Note: the PDK is modified. The flow below ran on IHP SG13G2 with a modified .lib file, in which the cells' delays, pin capacitances and power were randomly rescaled. The results are therefore not those of the original IHP SG13G2. The other PDK files (.lef, .gds, wire RC) are unchanged.

## src/rtl/rotating_square_gen.sv

```systemverilog
// Rotating-square animation for an N-digit multiplexed 7-segment display.
// A step timer moves the square (wrap or ping-pong), and a scan timer multiplexes the digits.
module rotating_square_gen #(
    parameter int N_DIGITS    = 4,
    parameter int STEP_DIV    = 25_000_000,
    parameter int REFRESH_DIV = 100_000,
    localparam int POS_W      = $clog2(2 * N_DIGITS)
) (
    input  logic                clk,
    input  logic                reset,
    input  logic                en,
    input  logic                cw,
    input  logic                bounce,
    input  logic [1:0]          speed,
    output logic [N_DIGITS-1:0] an,
    output logic [7:0]          segment,
    output logic [POS_W-1:0]    pos
);

    localparam int STEP_W = $clog2(STEP_DIV);
    localparam int SCAN_W = (REFRESH_DIV > 1) ? $clog2(REFRESH_DIV) : 1;
    localparam int DSEL_W = $clog2(N_DIGITS);

    localparam logic [POS_W-1:0]  POS_MAX   = POS_W'(2 * N_DIGITS - 1);
    localparam logic [SCAN_W-1:0] SCAN_LAST = SCAN_W'(REFRESH_DIV - 1);
    localparam logic [DSEL_W-1:0] DSEL_LAST = DSEL_W'(N_DIGITS - 1);

    localparam logic [7:0] SEG_UPPER = 8'b1001_1100;
    localparam logic [7:0] SEG_LOWER = 8'b1010_0011;
    localparam logic [7:0] SEG_BLANK = 8'hFF;

    logic [STEP_W-1:0] step_cnt;
    logic [STEP_W-1:0] step_last;
    logic              step_fire;
    logic              dir_r;
    logic              dir_nxt;
    logic [POS_W-1:0]  pos_nxt;
    logic [SCAN_W-1:0] scan_cnt;
    logic [DSEL_W-1:0] digit_sel;

    function automatic logic [7:0] digit_pattern(input logic [DSEL_W-1:0] d,
                                                 input logic [POS_W-1:0]  p);
        int di;
        int pi;
        logic [7:0] seg;
        di  = int'(d);
        pi  = int'(p);
        seg = SEG_BLANK;
        if (pi < N_DIGITS) begin
            if (di == N_DIGITS - 1 - pi)
                seg = SEG_UPPER;
        end else if (di == pi - N_DIGITS) begin
            seg = SEG_LOWER;
        end
        return seg;
    endfunction

    // >= compare so a shorter period picked mid-count fires at once instead of stalling
    always_comb begin
        step_last = STEP_W'((STEP_DIV >> speed) - 1);
        step_fire = en && (step_cnt >= step_last);
    end

    always_ff @(posedge clk or posedge reset) begin
        if (reset) begin
            step_cnt <= '0;
        end else if (en) begin
            if (step_fire)
                step_cnt <= '0;
            else
                step_cnt <= step_cnt + 1'b1;
        end
    end

    always_comb begin
        pos_nxt = pos;
        dir_nxt = dir_r;
        if (!bounce) begin
            dir_nxt = cw;
            if (step_fire) begin
                if (cw)
                    pos_nxt = (pos == POS_MAX) ? '0 : pos + 1'b1;
                else
                    pos_nxt = (pos == '0) ? POS_MAX : pos - 1'b1;
            end
        end else if (step_fire) begin
            if (dir_r) begin
                if (pos == POS_MAX) begin
                    dir_nxt = 1'b0;
                    pos_nxt = POS_MAX - 1'b1;
                end else begin
                    pos_nxt = pos + 1'b1;
                end
            end else begin
                if (pos == '0) begin
                    dir_nxt = 1'b1;
                    pos_nxt = POS_W'(1);
                end else begin
                    pos_nxt = pos - 1'b1;
                end
            end
        end
    end

    always_ff @(posedge clk or posedge reset) begin
        if (reset) begin
            pos   <= '0;
            dir_r <= 1'b1;
        end else begin
            pos   <= pos_nxt;
            dir_r <= dir_nxt;
        end
    end

    always_ff @(posedge clk or posedge reset) begin
        if (reset) begin
            scan_cnt  <= '0;
            digit_sel <= '0;
        end else if (scan_cnt == SCAN_LAST) begin
            scan_cnt  <= '0;
            digit_sel <= (digit_sel == DSEL_LAST) ? '0 : digit_sel + 1'b1;
        end else begin
            scan_cnt <= scan_cnt + 1'b1;
        end
    end

    // Anode and segment come from the same digit_sel so they always change together
    always_ff @(posedge clk or posedge reset) begin
        if (reset) begin
            an      <= ~N_DIGITS'(1);
            segment <= SEG_BLANK;
        end else begin
            an      <= ~(N_DIGITS'(1) << digit_sel);
            segment <= digit_pattern(digit_sel, pos);
        end
    end

endmodule

```

## config.mk

```make
export PLATFORM = ihp-sg13g2
export DESIGN_NAME = rotating_square_gen
export DESIGN_NICKNAME = d
export VERILOG_FILES = /design/src/rtl/rotating_square_gen.sv
export SDC_FILE = /design/constraint.sdc
export NUM_CORES = 1
export LEC_CHECK = 0
export BUFFER_PORTS_ARGS = -buffer_cell sg13g2_buf_4
export CAP_MARGIN = 20
export CORE_ASPECT_RATIO = 2
export CORE_MARGIN = 25
export CORE_UTILIZATION = 54
export CTS_CLUSTER_DIAMETER = 50
export CTS_CLUSTER_SIZE = 4
export DETAILED_ROUTE_END_ITERATION = 6
export LIB_FILES = /design/modified/sg13g2_stdcell_typ_1p20V_25C.lib
export PLACE_DENSITY = 0.77
export SLEW_MARGIN = 20
export SYNTH_ARGS = -nofsm -noshare
export SYNTH_HDL_FRONTEND = slang
export SYNTH_SLANG_ARGS = --single-unit
export TNS_END_PERCENT = 30
```

## constraint.sdc

```tcl
create_clock -name clk -period 1 [get_ports clk]
set_input_delay 0.2 -clock clk [delete_from_list [all_inputs] [get_ports clk]]
set_output_delay 0.2 -clock clk [all_outputs]
set_load 0.01 [all_outputs]
```

## ihp-sg13g2_excerpts/config.mk

```make
# Some lines of ihp-sg13g2/config.mk
# The design's config.mk overrides what is set with ?=.
export DONT_USE_CELLS += \
sg13g2_lgcp_1 \
sg13g2_sighold \
sg13g2_slgcp_1 \
sg13g2_dfrbp_2
export CORE_MARGIN ?= 17.5
export PLACE_DENSITY ?= 0.65
export MIN_ROUTING_LAYER    ?= Metal2
export MAX_ROUTING_LAYER    ?= Metal5
```

## ihp-sg13g2_excerpts/tech.lef

```lef
# Some lines of ihp-sg13g2/lef/sg13g2_tech.lef
LAYER Metal2
  TYPE ROUTING ;
  DIRECTION VERTICAL ;
  PITCH 0.48 ;
  WIDTH 0.20 ;
END Metal2
LAYER Metal3
  TYPE ROUTING ;
  DIRECTION HORIZONTAL ;
  PITCH 0.42 ;
  WIDTH 0.20 ;
END Metal3
LAYER Metal4
  TYPE ROUTING ;
  DIRECTION VERTICAL ;
  PITCH 0.48 ;
  WIDTH 0.20 ;
END Metal4
LAYER Metal5
  TYPE ROUTING ;
  DIRECTION HORIZONTAL ;
  PITCH 0.42 ;
  WIDTH 0.20 ;
END Metal5
# Some lines of ihp-sg13g2/lef/sg13g2_stdcell.lef
SITE CoreSite
  CLASS CORE ;
  SIZE 0.48 BY 3.78 ;
END CoreSite
```

## ihp-sg13g2_excerpts/setRC.tcl

```tcl
# Some lines of ihp-sg13g2/setRC.tcl
# Resistance in kohm and capacitance in pF, per um of wire. Final timing uses extracted values instead.
set_layer_rc -layer Metal2 -resistance 2.53519E-03 -capacitance 1.69121E-04
set_layer_rc -layer Metal3 -resistance 1.54329E-03 -capacitance 1.82832E-04
set_layer_rc -layer Metal4 -resistance 6.31424E-04 -capacitance 1.66454E-04
set_layer_rc -layer Metal5 -resistance 6.84051E-04 -capacitance 8.57431E-05
set_wire_rc -signal -resistance 2.07259E-03 -capacitance 1.73072E-04
set_wire_rc -clock -resistance 2.48603E-03 -capacitance 1.44812E-04
```

## ihp-sg13g2_excerpts/modified/cells.lib

```liberty
/* modified .lib: these are not the original PDK's values */
/* Excerpt of the modified library that the flow read. It holds, for a selection of cell families,
   the type with the most total area after synthesis (run 1). Some cells of the worst setup path
   after layout (run 1) are included. Some of that path's arcs have their delay table, with only the
   index points near the path's slews and loads. Of an arc's conditions, only those that set its
   delay on the path are kept. The other tables are samples, cut to their first index points.
   Everything else is left out. */
/* /design/modified/sg13g2_stdcell_typ_1p20V_25C.lib (modified) */
library (sg13g2_stdcell_typ_1p20V_25C) {
  delay_model : table_lookup;
  capacitive_load_unit (1,pf);
  leakage_power_unit : "1pW";
  time_unit : "1ns";
  voltage_unit : "1V";
  nom_voltage : 1.2;
  power_lut_template (POWER_7x7ds1) {
    variable_1 : input_transition_time;
    variable_2 : total_output_net_capacitance;
  }
  lu_table_template (TIMING_DELAY_7x7ds1) {
    variable_1 : input_net_transition;
    variable_2 : total_output_net_capacitance;
  }
  power_lut_template (passive_POWER_7x1ds1) {
    variable_1 : input_transition_time;
  }
  cell (sg13g2_a221oi_1) {
    area : 14.5152;
    cell_leakage_power : 363.069;
    pin (Y) {
      direction : "output";
      function : "!((A1*A2)+(B1*B2)+C1)";
      max_capacitance : 0.3;
      timing () {
        related_pin : "B2";
        timing_sense : negative_unate;
        timing_type : combinational;
        when : "(A1 * !A2 * B1 * !C1)";
        cell_rise (TIMING_DELAY_7x7ds1) {
          index_1 ("0.0186, 0.0966");
          index_2 ("0.001, 0.0234, 0.039");
          values ( \
            "0.0697684, 0.199485, 0.288699", \
            "0.0885736, 0.219434, 0.308864" \
          );
        }
      }
    }
    pin (A1) {
      direction : "input";
      capacitance : 0.00311488;
      rise_capacitance : 0.00308831;
      fall_capacitance : 0.00314144;
    }
    pin (A2) {
      direction : "input";
      capacitance : 0.00315259;
      rise_capacitance : 0.0032033;
      fall_capacitance : 0.0031019;
    }
    pin (B1) {
      direction : "input";
      capacitance : 0.00307076;
      rise_capacitance : 0.00306202;
      fall_capacitance : 0.00307949;
    }
    pin (B2) {
      direction : "input";
      capacitance : 0.00317162;
      rise_capacitance : 0.00323951;
      fall_capacitance : 0.00310374;
    }
    pin (C1) {
      direction : "input";
      capacitance : 0.0029987;
      rise_capacitance : 0.00308004;
      fall_capacitance : 0.00291735;
    }
  }
  cell (sg13g2_a22oi_1) {
    area : 10.8486;
    pin (Y) {
      direction : "output";
      function : "!((A1*A2)+(B1*B2))";
      max_capacitance : 0.3;
      timing () {
        related_pin : "B2";
        timing_sense : negative_unate;
        timing_type : combinational;
        when : "(A1 * !A2)";
        cell_fall (TIMING_DELAY_7x7ds1) {
          index_1 ("0.174, 0.3294");
          index_2 ("0.001, 0.0234");
          values ( \
            "0.0482162, 0.134243", \
            "0.0608282, 0.170984" \
          );
        }
      }
    }
    pin (A1) {
      direction : "input";
      capacitance : 0.00325879;
      rise_capacitance : 0.0032346;
      fall_capacitance : 0.00328298;
    }
    pin (A2) {
      direction : "input";
      capacitance : 0.00325047;
      rise_capacitance : 0.00330441;
      fall_capacitance : 0.00319655;
    }
    pin (B1) {
      direction : "input";
      capacitance : 0.00318976;
      rise_capacitance : 0.0033338;
      fall_capacitance : 0.00304573;
    }
    pin (B2) {
      direction : "input";
      capacitance : 0.00316616;
      rise_capacitance : 0.00323273;
      fall_capacitance : 0.0030996;
    }
  }
  cell (sg13g2_and2_1) {
    area : 9.072;
    cell_leakage_power : 194.03;
    pin (X) {
      direction : "output";
      function : "(A*B)";
      max_capacitance : 0.3;
      timing () {
        related_pin : "A";
        timing_sense : positive_unate;
        timing_type : combinational;
        cell_rise (TIMING_DELAY_7x7ds1) {
          index_1 ("0.0186, 0.0966, 0.174");
          index_2 ("0.001, 0.0234");
          values ( \
            "0.0384525, 0.0783476", \
            "0.0571226, 0.0975821", \
            "0.0693744, 0.110313" \
          );
        }
      }
    }
    pin (A) {
      direction : "input";
      capacitance : 0.0029748;
      rise_capacitance : 0.00297691;
      fall_capacitance : 0.00297267;
    }
    pin (B) {
      direction : "input";
      capacitance : 0.00296726;
      rise_capacitance : 0.00302971;
      fall_capacitance : 0.00290481;
    }
  }
  cell (sg13g2_buf_4) {
    area : 14.5152;
    pin (X) {
      direction : "output";
      function : "A";
      max_capacitance : 1.2;
      timing () {
        related_pin : "A";
        timing_sense : positive_unate;
        timing_type : combinational;
        cell_rise (TIMING_DELAY_7x7ds1) {
          index_1 ("0.0186, 0.0966");
          index_2 ("0.001, 0.0936");
          values ( \
            "0.0432262, 0.0893479", \
            "0.0686628, 0.115506" \
          );
        }
      }
    }
    pin (A) {
      direction : "input";
      capacitance : 0.0039613;
      rise_capacitance : 0.00412934;
      fall_capacitance : 0.00379327;
    }
  }
  cell (sg13g2_buf_8) {
    area : 23.5872;
    cell_leakage_power : 2036.51;
    pin (X) {
      direction : "output";
      function : "A";
      max_capacitance : 2.4;
    }
    pin (A) {
      direction : "input";
      capacitance : 0.00916538;
      rise_capacitance : 0.00931847;
      fall_capacitance : 0.00901231;
    }
  }
  cell (sg13g2_dfrbpq_1) {
    area : 48.9888;
    cell_leakage_power : 913.824;
    pin (Q) {
      direction : "output";
      function : "IQ";
      max_capacitance : 0.3;
      timing () {
        related_pin : "CLK";
        timing_sense : non_unate;
        timing_type : rising_edge;
        cell_rise (TIMING_DELAY_7x7ds1) {
          index_1 ("0.0186, 0.0966, 0.174");
          index_2 ("0.001, 0.0234, 0.039");
          values ( \
            "0.0859716, 0.121856, 0.14568", \
            "0.106636, 0.142836, 0.166724", \
            "0.120754, 0.156888, 0.180769" \
          );
        }
      }
    }
    pin (CLK) {
      direction : "input";
      capacitance : 0.00299125;
      rise_capacitance : 0.0032069;
      fall_capacitance : 0.00273967;
      internal_power () {
        rise_power (passive_POWER_7x1ds1) {
          index_1 ("0.0186, 0.0966, 0.174");
          values ( \
            "0.0206575, 0.0199351, 0.0199845" \
          );
        }
      }
    }
    pin (D) {
      direction : "input";
      capacitance : 0.00153319;
      rise_capacitance : 0.00152229;
      fall_capacitance : 0.0015441;
    }
    pin (RESET_B) {
      direction : "input";
      capacitance : 0.00549359;
      rise_capacitance : 0.00550432;
      fall_capacitance : 0.00548465;
    }
    ff (IQ,IQN) {
      clear : "RESET_B'";
      clocked_on : "CLK";
      next_state : "D";
    }
  }
  cell (sg13g2_inv_1) {
    area : 5.4432;
    cell_leakage_power : 141.757;
    pin (Y) {
      direction : "output";
      function : "!(A)";
      max_capacitance : 0.3;
      timing () {
        related_pin : "A";
        timing_sense : negative_unate;
        timing_type : combinational;
        cell_rise (TIMING_DELAY_7x7ds1) {
          index_1 ("0.0186, 0.0966");
          index_2 ("0.001, 0.0234, 0.039");
          values ( \
            "0.0164518, 0.0679175, 0.10251", \
            "0.0318667, 0.101903, 0.137874" \
          );
        }
      }
    }
    pin (A) {
      direction : "input";
      capacitance : 0.00226529;
      rise_capacitance : 0.00230617;
      fall_capacitance : 0.00222441;
    }
  }
  cell (sg13g2_mux2_1) {
    area : 18.144;
    cell_leakage_power : 367.045;
    pin (X) {
      direction : "output";
      function : "(!S*A0)+(S*A1)";
      max_capacitance : 0.3;
      timing () {
        related_pin : "A0";
        timing_sense : positive_unate;
        timing_type : combinational;
        cell_rise (TIMING_DELAY_7x7ds1) {
          index_1 ("0.0186, 0.0966, 0.174");
          index_2 ("0.001, 0.0234");
          values ( \
            "0.0521009, 0.0986729", \
            "0.0755211, 0.122313", \
            "0.0914583, 0.138839" \
          );
        }
      }
    }
    pin (A0) {
      direction : "input";
      capacitance : 0.00236347;
      rise_capacitance : 0.00239956;
      fall_capacitance : 0.00232737;
    }
    pin (A1) {
      direction : "input";
      capacitance : 0.00245192;
      rise_capacitance : 0.00248787;
      fall_capacitance : 0.00241597;
    }
    pin (S) {
      direction : "input";
      capacitance : 0.00429276;
      rise_capacitance : 0.0043321;
      fall_capacitance : 0.00425343;
    }
  }
  cell (sg13g2_nand2_1) {
    area : 7.2576;
    cell_leakage_power : 185.24;
    pin (Y) {
      direction : "output";
      function : "!(A*B)";
      max_capacitance : 0.3;
      timing () {
        related_pin : "A";
        timing_sense : negative_unate;
        timing_type : combinational;
        cell_rise (TIMING_DELAY_7x7ds1) {
          index_1 ("0.0186, 0.0966");
          index_2 ("0.001, 0.0234");
          values ( \
            "0.0184016, 0.0703568", \
            "0.0354015, 0.104906" \
          );
        }
      }
    }
    pin (A) {
      direction : "input";
      capacitance : 0.0024819;
      rise_capacitance : 0.00251777;
      fall_capacitance : 0.00244603;
    }
    pin (B) {
      direction : "input";
      capacitance : 0.00256118;
      rise_capacitance : 0.00266259;
      fall_capacitance : 0.00245977;
    }
  }
  cell (sg13g2_nor2_2) {
    area : 10.8864;
    cell_leakage_power : 265.378;
    pin (Y) {
      direction : "output";
      function : "!(A+B)";
      max_capacitance : 0.3;
      timing () {
        related_pin : "A";
        timing_sense : negative_unate;
        timing_type : combinational;
        cell_fall (TIMING_DELAY_7x7ds1) {
          index_1 ("0.0186, 0.0966, 0.174");
          index_2 ("0.001, 0.0234");
          values ( \
            "0.0217532, 0.0467515", \
            "0.0449787, 0.0846087", \
            "0.0580418, 0.110205" \
          );
        }
      }
      internal_power () {
        related_pin : "B";
        rise_power (POWER_7x7ds1) {
          index_1 ("0.0186, 0.0966, 0.174");
          index_2 ("0.001, 0.0234, 0.039");
          values ( \
            "0.00461061, 0.00548755, 0.00559512", \
            "0.00455822, 0.0048705, 0.00499277", \
            "0.00491294, 0.00479794, 0.00491622" \
          );
        }
      }
    }
    pin (A) {
      direction : "input";
      capacitance : 0.00667382;
      rise_capacitance : 0.00662124;
      fall_capacitance : 0.0067264;
    }
    pin (B) {
      direction : "input";
      capacitance : 0.00644497;
      rise_capacitance : 0.00661379;
      fall_capacitance : 0.00627614;
    }
  }
  cell (sg13g2_o21ai_1) {
    area : 9.072;
    cell_leakage_power : 184.894;
    pin (Y) {
      direction : "output";
      function : "!((A1+A2)*B1)";
      max_capacitance : 0.3;
      timing () {
        related_pin : "A2";
        timing_sense : negative_unate;
        timing_type : combinational;
        cell_fall (TIMING_DELAY_7x7ds1) {
          index_1 ("0.0186, 0.0966");
          index_2 ("0.001, 0.0234");
          values ( \
            "0.0275257, 0.0935711", \
            "0.0437959, 0.118119" \
          );
        }
      }
    }
    pin (A1) {
      direction : "input";
      capacitance : 0.00276467;
      rise_capacitance : 0.00284063;
      fall_capacitance : 0.00268871;
    }
    pin (A2) {
      direction : "input";
      capacitance : 0.00273929;
      rise_capacitance : 0.00289258;
      fall_capacitance : 0.002586;
    }
    pin (B1) {
      direction : "input";
      capacitance : 0.0026319;
      rise_capacitance : 0.00270569;
      fall_capacitance : 0.0025581;
    }
  }
  cell (sg13g2_or2_1) {
    area : 9.072;
    cell_leakage_power : 312.514;
    pin (X) {
      direction : "output";
      function : "(A+B)";
      max_capacitance : 0.3;
      timing () {
        related_pin : "A";
        timing_sense : positive_unate;
        timing_type : combinational;
        cell_rise (TIMING_DELAY_7x7ds1) {
          index_1 ("0.0186, 0.0966");
          index_2 ("0.001, 0.0234");
          values ( \
            "0.038893, 0.0844153", \
            "0.064536, 0.110419" \
          );
        }
      }
    }
    pin (A) {
      direction : "input";
      capacitance : 0.00271563;
      rise_capacitance : 0.00270523;
      fall_capacitance : 0.00272601;
    }
    pin (B) {
      direction : "input";
      capacitance : 0.00252683;
      rise_capacitance : 0.00258386;
      fall_capacitance : 0.0024698;
    }
  }
  cell (sg13g2_tiehi) {
    area : 7.2576;
    cell_leakage_power : 163.746;
    pin (L_HI) {
      direction : "output";
      function : "1";
    }
  }
  cell (sg13g2_xnor2_1) {
    area : 14.5152;
    cell_leakage_power : 447.964;
    pin (Y) {
      direction : "output";
      function : "!(A^B)";
      max_capacitance : 0.3;
      timing () {
        related_pin : "A";
        timing_sense : non_unate;
        timing_type : combinational;
        cell_rise (TIMING_DELAY_7x7ds1) {
          index_1 ("0.0186, 0.0966");
          index_2 ("0.001, 0.0234, 0.039");
          values ( \
            "0.0261101, 0.0894792, 0.132647", \
            "0.0393301, 0.10492, 0.148262" \
          );
        }
      }
      internal_power () {
        related_pin : "B";
        rise_power (POWER_7x7ds1) {
          index_1 ("0.0186, 0.0966");
          index_2 ("0.001, 0.0234, 0.039");
          values ( \
            "0.00859103, 0.00855533, 0.00836042", \
            "0.00822687, 0.00839713, 0.00835575" \
          );
        }
      }
    }
    pin (A) {
      direction : "input";
      capacitance : 0.00618397;
      rise_capacitance : 0.00622048;
      fall_capacitance : 0.00614746;
    }
    pin (B) {
      direction : "input";
      capacitance : 0.00559714;
      rise_capacitance : 0.00562057;
      fall_capacitance : 0.00557371;
    }
  }
}
```

(results with the modified .lib)
Cells and area after synthesis (run 1), for the excerpt's cell types --
Instances and area:
- dfrbpq_1 | number 55, area 2694.4 um^2
- xnor2_1 | number 33, area 479.0 um^2
- nor2_2 | number 23, area 250.4 um^2
- o21ai_1 | number 22, area 199.6 um^2
- nand2_1 | number 24, area 174.2 um^2
- inv_1 | number 24, area 130.6 um^2
- buf_8 | number 4, area 94.3 um^2
- a221oi_1 | number 6, area 87.1 um^2
- and2_1 | number 9, area 81.6 um^2
- a22oi_1 | number 6, area 65.1 um^2
- or2_1 | number 6, area 54.4 um^2
- mux2_1 | number 2, area 36.3 um^2
- buf_4 | number 2, area 29.0 um^2
- tiehi | number 1, area 7.3 um^2
- types not in the excerpt (22) | number 129, area 1308.2 um^2
- total | number 346, area 5691.5 um^2

Slew, load and delay along the final worst setup path (run 1) --
Extracted parasitics: loads include the wires, and delays are computed at the effective capacitance, not at the whole load.
Launch: kind input to register, input arrival 0.2000 ns
Arcs:
- buf_4 | pins A to X, edges rise to rise, wire delay to the input 0.0001 ns, input transition 0.0001 ns, output load 0.0400 pF, cell delay 0.0562 ns, arrival at the output 0.2563 ns
- buf_2 | pins A to X, edges rise to rise, wire delay to the input 0.0007 ns, input transition 0.0330 ns, output load 0.0265 pF, cell delay 0.0620 ns, arrival at the output 0.3190 ns
- and2_1 | pins A to X, edges rise to rise, wire delay to the input 0.0005 ns, input transition 0.0388 ns, output load 0.0101 pF, cell delay 0.0595 ns, arrival at the output 0.3789 ns
- o21ai_1 | pins A2 to Y, edges rise to fall, wire delay to the input 0.0001 ns, input transition 0.0305 ns, output load 0.0041 pF, cell delay 0.0392 ns, arrival at the output 0.4182 ns
- a21o_1 | pins A2 to X, edges fall to fall, wire delay to the input 0.0000 ns, input transition 0.0331 ns, output load 0.0050 pF, cell delay 0.0765 ns, arrival at the output 0.4948 ns
- a221oi_1 | pins B2 to Y, edges fall to rise, wire delay to the input 0.0000 ns, input transition 0.0210 ns, output load 0.0171 pF, cell delay 0.1632 ns, arrival at the output 0.6580 ns
- a22oi_1 | pins B2 to Y, edges rise to fall, wire delay to the input 0.0005 ns, input transition 0.1753 ns, output load 0.0122 pF, cell delay 0.0913 ns, arrival at the output 0.7498 ns
- nor2_2 | pins B to Y, edges fall to rise, wire delay to the input 0.0002 ns, input transition 0.0761 ns, output load 0.0107 pF, cell delay 0.0735 ns, arrival at the output 0.8234 ns
- buf_8 | pins A to X, edges rise to rise, wire delay to the input 0.0001 ns, input transition 0.0626 ns, output load 0.0540 pF, cell delay 0.0593 ns, arrival at the output 0.8828 ns
- buf_4 | pins A to X, edges rise to rise, wire delay to the input 0.0002 ns, input transition 0.0246 ns, output load 0.0527 pF, cell delay 0.0703 ns, arrival at the output 0.9533 ns
- nor2_2 | pins A to Y, edges rise to fall, wire delay to the input 0.0012 ns, input transition 0.0410 ns, output load 0.0039 pF, cell delay 0.0322 ns, arrival at the output 0.9868 ns
End of the path: data arrival time 0.9868 ns, required time 1.0397 ns, slack 0.0528 ns

(results with the modified .lib)
==> summary.txt, run 1 <==
GRT
  – Initial antenna violation count: 0
  – Maximum number of pins on one net before global-route repair: 9
  – Grt ovf: 0
  – Number of global-route vias before repair: 2415
  – Wire length of the first global-routing pass: roughly 15000 µm
  – Overall fraction of global-route tracks in use: 0.0574

Critical path
  – Critical Path Source Type: primary input
  – Critical Path, Cell by Cell: buf_4 > buf_2 > and2_1 > o21ai_1 > a21o_1 > a221oi_1 > a22oi_1 > nor2_2 > buf_8 > buf_4 > nor2_2
  – Biggest cell delay along the critical path: approximately 0.16 ns
  – Crit path max-delay cell type: sg13g2_a221oi_1
  – Critical path capture point type: register
  – Top Family by Delay on Critical Path: compound AO/OA/AOI/OAI gates
  – Data required time of the critical path: roughly 1.0 ns
  – Number of buffers and inverters on the critical path: 4
  – Worst Path Max Fanout: 8
  – Category of the most critical setup path: in2reg
  – Worst EP arrival: between 0.9 and 1 ns

Finish
  – Most common cell after layout, fill and taps aside: sg13g2_dfrbpq_1
  – Fraction of final layout cells sized beyond drive strength 1: 0.170
  – Fin nets: 419
  – Highest-count cells in the layout ignoring fill and taps: 55 x sg13g2_dfrbpq_1, 42 x sg13g2_buf_1, 33 x sg13g2_xnor2_1
  – Area growth from synthesis to layout: 13.5%
  – Number of inserted diodes: 0

Timing
  – Endpoints failing setup: 0
  – Final Slew Violations: 0
  – WHS: approximately 0.15 ns
  – Pins over their fanout limit: 0
  – Fin. Hold Viols: 0
  – Period minus WS final: between 0.9 and 1 ns
  – Worst Tran Pin Value: 0.189 ns
  – Total negative slack for setup checks: 0 ns
  – Clock Skews: between 0.002 and 0.0025 ns
  – Portion of the clock cycle consumed by the worst path in the final layout: 0.947
  – Normalized max-slew margin: 0.925
  – Maximum frequency from static timing analysis: roughly 1100 MHz

Placed design
  – Buffers on Ports: 20
  – Gp weighted congestion: roughly 0.48
  – Placed wire-length estimate: roughly 7800 µm

Floorplan
  – Starting utilization of the core area: 0.550
  – Num ports: 22
  – Die outline area: about 24000 µm²
  – Placement Rows: 38
  – Floorplan die width: about 120 µm
  – Num tapcells: 0
  – DIE HEIGHT: roughly 200 µm
  – Area of the core: between 10000 and 15000 µm²

Synth
  – Sequential share of the synthesized area: 0.473
  – Yosys cell types: 36
  – Synthesized area per cell: 16.5 µm²
  – Number of synthesized register bits: 55
  – YS warnings: 1
  – Most used flip-flop cell after synthesis: sg13g2_dfrbpq_1
  – Net count of the mapped netlist: 353
  – Area of the mapped netlist: 5690 µm²
  – Post-synthesis cell count: around 350

Job
  – Max-cap violations: 0

Routing
  – Final routed wirelength across all metal layers: 9740 µm
  – Via total after detailed routing: about 2600
  – Routed length on Metal3: roughly 3000 µm
  – Post-DR vias/cell: 6.23
  – Drt initial violations: between 200 and 250
  – Residual DRC: 0
  – Wire length on Metal4: around 660 µm
  – Metal2 wire length: ~6100 µm
  – Final routed wire length divided by cell count: between 20 and 25 µm
  – Count of nets left with antenna violations after detail routing: 0
  – Number of iterations in the first detailed-routing pass: 4

CTS
  – Clock slew seen by the registers of the worst setup and hold paths: roughly 0.020 ns
  – Maximum clock path buffer count: 2
  – Root Buffer Master: sg13g2_buf_8
  – TritonCTS clock tree: done
  – Clock buffers created by TritonCTS: 9
  – Worst-skew pair later-pin latency: ~0.10 ns
  – Hold_buf cts: 0
  – CTS HTree Levels: 3
  – # clock sinks: 55

Power and ir drop
  – Power Density: ~1300 nW/µm²
  – P_leak: about 720 nW
  – VDD IR max: roughly 13000 µV
  – Post-route total power: a little over 8 mW

Status
  – Status: completed

Worst hold path
  – Hold/Removal Path Class: reg2reg
through the flow:
| stage | util | cells | setup slack [ns] | cell area (µm²) |
|---|---|---|---|---|
| final | 0.625 | 411 | 0.0528 | 6460 |
| after floorplan | - | 346 | 0.0274 | 5690 |
| after global routing | 0.625 | 411 | -0.00211 | 6460 |
| after global placement | 0.599 | 400 | -0.0542 | 6200 |
| after detailed placement | 0.599 | 400 | -0.0646 | 6200 |
| after CTS | 0.621 | 410 | 0.0467 | 6420 |
cell usage after synthesis, types with 2 or more instances:
master | n | area [µm²]
sg13g2_inv_1 | 24 | 131
sg13g2_nand3_1 | 17 | 154
sg13g2_xor2_1 | 11 | 160
sg13g2_buf_1 | 7 | 50.8
sg13g2_or2_1 | 6 | 54.4
sg13g2_dfrbpq_1 | 55 | 2690
sg13g2_nand4_1 | 11 | 120
sg13g2_nor2_2 | 23 | 250
sg13g2_nor2_1 | 23 | 167
sg13g2_nand2_1 | 24 | 174
sg13g2_mux2_1 | 2 | 36.3
sg13g2_a21oi_1 | 8 | 72.6
sg13g2_nor3_1 | 11 | 99.8
sg13g2_and3_1 | 4 | 50.8
sg13g2_o21ai_1 | 22 | 200
sg13g2_a22oi_1 | 6 | 65.1
sg13g2_nand2b_1 | 7 | 63.5
sg13g2_buf_8 | 4 | 94.3
sg13g2_a21o_1 | 4 | 50.8
sg13g2_xnor2_1 | 33 | 479
sg13g2_nor4_1 | 7 | 76.2
sg13g2_nand3b_1 | 4 | 50.8
sg13g2_and2_1 | 9 | 81.6
sg13g2_buf_4 | 2 | 29.0
sg13g2_nor2b_1 | 6 | 54.4
sg13g2_a221oi_1 | 6 | 87.1
final cells by class:
type                    instances  area, µm²
tie cells                       1       7.26
clock buffers                  10        221
multi-input cells             252       2710
repair buffers                 69        699
flip-flops and latches         55       2690
fillers                       545       3880
inverters                      24        132
sequential cells by signal (all words and copies together) (netlist names):
register   count
segment        3
dir_r          1
step_cnt      25
digit_sel      2
scan_cnt      17
an             4
pos            3
worst reg2reg max path, stage delays in order (launching register included):
cell and delay, ns:
sg13g2_dfrbpq_1 0.12, sg13g2_nand3_1 0.13, sg13g2_nor2_2 0.08, sg13g2_and4_1 0.10
sg13g2_nand3_1 0.07, sg13g2_buf_4 0.07, sg13g2_nor4_1 0.19, sg13g2_xnor2_1 0.07
sg13g2_nor2_2 0.03
final timing paths:
check	startpoint	end	slack, ns	cells past startpoint
max in group asynchronous	reset	pos[0]	0.49	4
max	speed[0]	step_cnt[21]	0.05	11
min in group asynchronous	reset	step_cnt[9]	0.24	2
min reg2reg	scan_cnt[2]	scan_cnt[2]	0.15	1
min	scan_cnt[2]	scan_cnt[2]	0.15	1
max reg2reg	step_cnt[1]	step_cnt[20]	0.08	8
routing by layer:
| layer | track usage | vias to the layer above | part of all wire |
|---|---|---|---|
| Metal5 | 0 | - | 0.0017 |
| Metal4 | 0.00400 | 2 | 0.068 |
| Metal3 | 0.0642 | 85 | 0.31 |
| Metal2 | 0.176 | 1132 | 0.62 |
| Metal1 | - | 1341 | - |
kinds of logic (layout without fill, tap and decap cells):
family | after synthesis | in the layout | synth area share
AOI/OAI and AO/OA | 46 | 46 | 0.0835
xor gates and xnor gates | 44 | 44 | 0.112
buffers and inverters | 38 | 103 | 0.0552
DFF | 55 | 55 | 0.473
muxes | 3 | 3 | 0.00988
other | 1 | 1 | 0.00128
and+or+nand+nor | 159 | 159 | 0.265
where the power goes:
part	switching, mW	internal [mW]
Combinational	0.220	0.260
Sequential	0.105	5.88
Clock	0.527	1.29
Total	0.853	7.43
timing repair:
item,in CTS,in global routing
setup buffers,0,1
gates resized for setup,0,4
setup endpoints to repair,0,20
(Power assumes the default switching activity.)
==> run 2: changes to the inputs <==
Settings changed: ABC_AREA from default to 1, BUFFER_PORTS_ARGS -buffer_cell sg13g2_buf_4 to -buffer_cell sg13g2_buf_2, PLACE_DENSITY 0.77 to 0.78.
(results with the modified .lib)
==> summary.txt, run 2 <==
Floorplan
  – Num ports: 22
  – Starting utilization of the core area: 0.557
  – Placement Rows: 36
  – Die outline area: 22600 µm²
  – Floorplan die width: between 100 and 150 µm
  – DIE HEIGHT: between 150 and 200 µm
  – Num tapcells: 0
  – Area of the core: about 9300 µm²

Critical path
  – Data required time of the critical path: between 1 and 1.5 ns
  – Capturing point of the worst reg2reg path: step_cnt[13]
  – Worst EP arrival: between 1 and 1.5 ns
  – Worst Path Max Fanout: 3
  – Startpoint of the most critical register-to-register path: step_cnt[2]
  – Critical Path Source Type: register
  – FF-to-FF path depth: 14
  – Category of the most critical setup path: reg2reg
  – Critical path capture point type: register
  – Flop2flop setup slack: -0.09 ns

Timing
  – Portion of the clock cycle consumed by the worst path in the final layout: 1.09
  – Maximum frequency from static timing analysis: approximately 920 MHz
  – Endpoints failing setup: 29
  – WHS: between 0.1 and 0.15 ns
  – Pins over their fanout limit: 0
  – Worst Tran Pin Value: around 0.14 ns
  – Fin. Hold Viols: 0
  – Clock Skews: 0.00447 ns
  – Normalized max-slew margin: 0.943
  – Period minus WS final: around 1.1 ns
  – Final Slew Violations: 0
  – Unrepaired setup endpoints after global routing: true
  – Final worst slack: -0.0872 ns

Finish
  – Highest-count cells in the layout ignoring fill and taps: 78 x sg13g2_buf_1, 56 x sg13g2_inv_1, 54 x sg13g2_dfrbpq_1
  – Area growth from synthesis to layout: 23.2%
  – Largest registers in the final layout: step_cnt (25), scan_cnt (17), an (4)
  – Most common cell after layout, fill and taps aside: sg13g2_buf_1
  – Register containing the most flip-flops in the final layout: step_cnt
  – Fin nets: between 400 and 500
  – Number of flip-flops in the largest register: 25
  – Final non-filler cell area: 6410 µm²
  – Layout filler cell count: roughly 440
  – Fraction of final layout cells sized beyond drive strength 1: 0.193
  – Post-layout util: 0.687
  – Number of inserted diodes: 0
  – Non-filler cells in the finished layout: 472

CTS
  – Clock slew seen by the registers of the worst setup and hold paths: about 0.030 ns
  – Worst-skew pair later-pin latency: 0.14 ns
  – Clock buffers created by TritonCTS: 9
  – Root Buffer Master: sg13g2_buf_4
  – TritonCTS clock tree: done
  – # clock sinks: 55
  – Maximum clock path buffer count: 2
  – CTS HTree Levels: 3

Routing
  – Count of nets left with antenna violations after detail routing: 0
  – Final routed wirelength across all metal layers: 10100 µm
  – Number of iterations in the first detailed-routing pass: 4
  – Post-DR vias/cell: ~5.8
  – Drt initial violations: 230
  – Final routed wire length divided by cell count: ~21 µm
  – Via total after detailed routing: 2739
  – Residual DRC: 0

Power and ir drop
  – VDD IR max: 13500 µV
  – Post-route total power: between 9 and 10 mW
  – Power Density: 1400 nW/µm²
  – P_leak: 566 nW

Synth
  – Top cells by area in the synthesized netlist: sg13g2_dfrbpq_1 52%, sg13g2_inv_1 6.6%, sg13g2_nor2_1 6.1%
  – Main combinational cell family by area after synthesis: simple AND/OR/NAND/NOR gates
  – Net count of the mapped netlist: approximately 360
  – Multiplexer share of the synthesized area: 0
  – Most frequent cells after synthesis: 63 x sg13g2_inv_1, 55 x sg13g2_dfrbpq_1, 44 x sg13g2_nor2_1
  – Post-synthesis cell count: around 350
  – Area of the mapped netlist: approximately 5200 µm²
  – Simple logic cell fraction of the synthesized area: 0.245
  – Dominant cell by count in the synthesized netlist: sg13g2_inv_1
  – Most used flip-flop cell after synthesis: sg13g2_dfrbpq_1
  – Yosys cell types: 27
  – Compound-Gate Fraction of Synth Area: 0.0864
  – Share of Yosys cell area claimed by the top area cell type: 0.517
  – Share of the synthesized netlist area taken by xor and xnor gates: 0.0697
  – YS warnings: 1
  – Sequential share of the synthesized area: 0.517
  – Number of synthesized register bits: 55
  – Cell taking the most area after synthesis: sg13g2_dfrbpq_1
  – Synthesized area per cell: ~15 µm²

GRT
  – Initial antenna violation count: 0
  – Wire length of the first global-routing pass: ~16000 µm
  – Number of global-route vias before repair: 2501
  – Overall fraction of global-route tracks in use: 0.0640
  – Grt ovf: 0
  – Maximum number of pins on one net before global-route repair: 9

Worst hold path
  – Endpoint of the worst hold path: scan_cnt[6]
  – Number of cells on the worst hold path: 1
  – Worst hold path startpoint: scan_cnt[6]
  – Hold/Removal Path Class: reg2reg

Placed design
  – Placed wire-length estimate: between 7000 and 8000 µm
  – Instance count after placement with tap cells included: 432
  – Gp weighted congestion: 0.472
  – Buffers on Ports: 20
  – Post-placement cell area: about 6000 µm²

Status
  – Status: finished, violations left
  – Violated checks: negative setup slack

Job
  – Max-cap violations: 0
-- run 2: cell count changes after synthesis, moves of 6 or more --
cell            previous run  this run
sg13g2_a21oi_1             8        22
sg13g2_inv_1              24        63
sg13g2_nand2_1            24        37
sg13g2_nand4_1            11         5
sg13g2_nor2_1             23        44
sg13g2_nor2_2             23         3
sg13g2_xnor2_1            33        20
sg13g2_xor2_1             11         5
-- run 2: cells by family (layout without fill, tap and decap cells) --
group | count (synthesis) | in the layout
other | 1 | 1
and+or+nand+nor | 150 | 150
AOI/OAI and AO/OA | 48 | 48
DFF | 55 | 55
buffers and inverters | 73 | 193
xor gates and xnor gates | 25 | 25
-- run 2: area by class of cell --
cell class              count  area, µm²  share of cell area
flip-flops and latches     55       2700               0.420
inverters                  64        370              0.0577
repair buffers            119        998               0.156
multi-input cells         223       2200               0.343
clock buffers              10        140              0.0218
tie cells                   1       7.26             0.00113
-- run 2: through the flow --
step	setup TNS, ns	setup WS (ns)
4_1_cts	-0.206	-0.0406
3_5_place_dp	-4.53	-0.216
5_1_grt	-2.80	-0.171
2_1_floorplan	-0.603	-0.102
6_report	-0.804	-0.0872
3_3_place_gp	-2.86	-0.138
-- run 2: repair_timing --
item,CTS,global route
resized for setup,14,30
gates cloned,0,0
hold buffers,0,0
endpoints found under the setup margin,22,39
pin swaps,8,18
setup buffers,26,10
-- run 2: how the worst max path moves through the flow --
stage	startpoint	to	slack, ns	cells after the start
global route	step_cnt[2]	step_cnt[15]	-0.17	15
finish	step_cnt[2]	step_cnt[13]	-0.09	14
floorplan	scan_cnt[1]	scan_cnt[16]	-0.10	12
global placement	speed[1]	step_cnt[4]	-0.14	12
CTS	scan_cnt[0]	scan_cnt[16]	-0.04	15
detailed placement	speed[1]	step_cnt[4]	-0.22	12
-- run 2: worst max-delay path, stage by stage, from the launching register on --
cell and delay, ns:
sg13g2_dfrbpq_1 0.10, sg13g2_nand3_1 0.09, sg13g2_inv_1 0.05, sg13g2_nand3_1 0.07, sg13g2_nor3_2 0.10, sg13g2_nand2_2 0.07, sg13g2_inv_2 0.03, sg13g2_nand3_1 0.09
sg13g2_nor2_2 0.08, sg13g2_inv_2 0.04, sg13g2_nor2_2 0.07, sg13g2_buf_1 0.05, sg13g2_buf_2 0.04, sg13g2_nor2_1 0.04, sg13g2_nor3_2 0.10
-- run 2: report_power, final --
part | switching (mW) | internal (mW) | total, mW
clock | 0.471 | 0.665 | 1.14
sequential | 0.148 | 6.35 | 6.49
combinational | 0.612 | 0.764 | 1.38
-- run 2: layer usage --
metal   global-route usage  share of wire  vias up  routed length [µm]
Metal1                   -              -     1406                   -
Metal2               0.202           0.62     1181                6280
Metal3              0.0656           0.28      152                2810
Metal4             0.00411          0.099        0                 995
Metal5                   0              0        -                   0
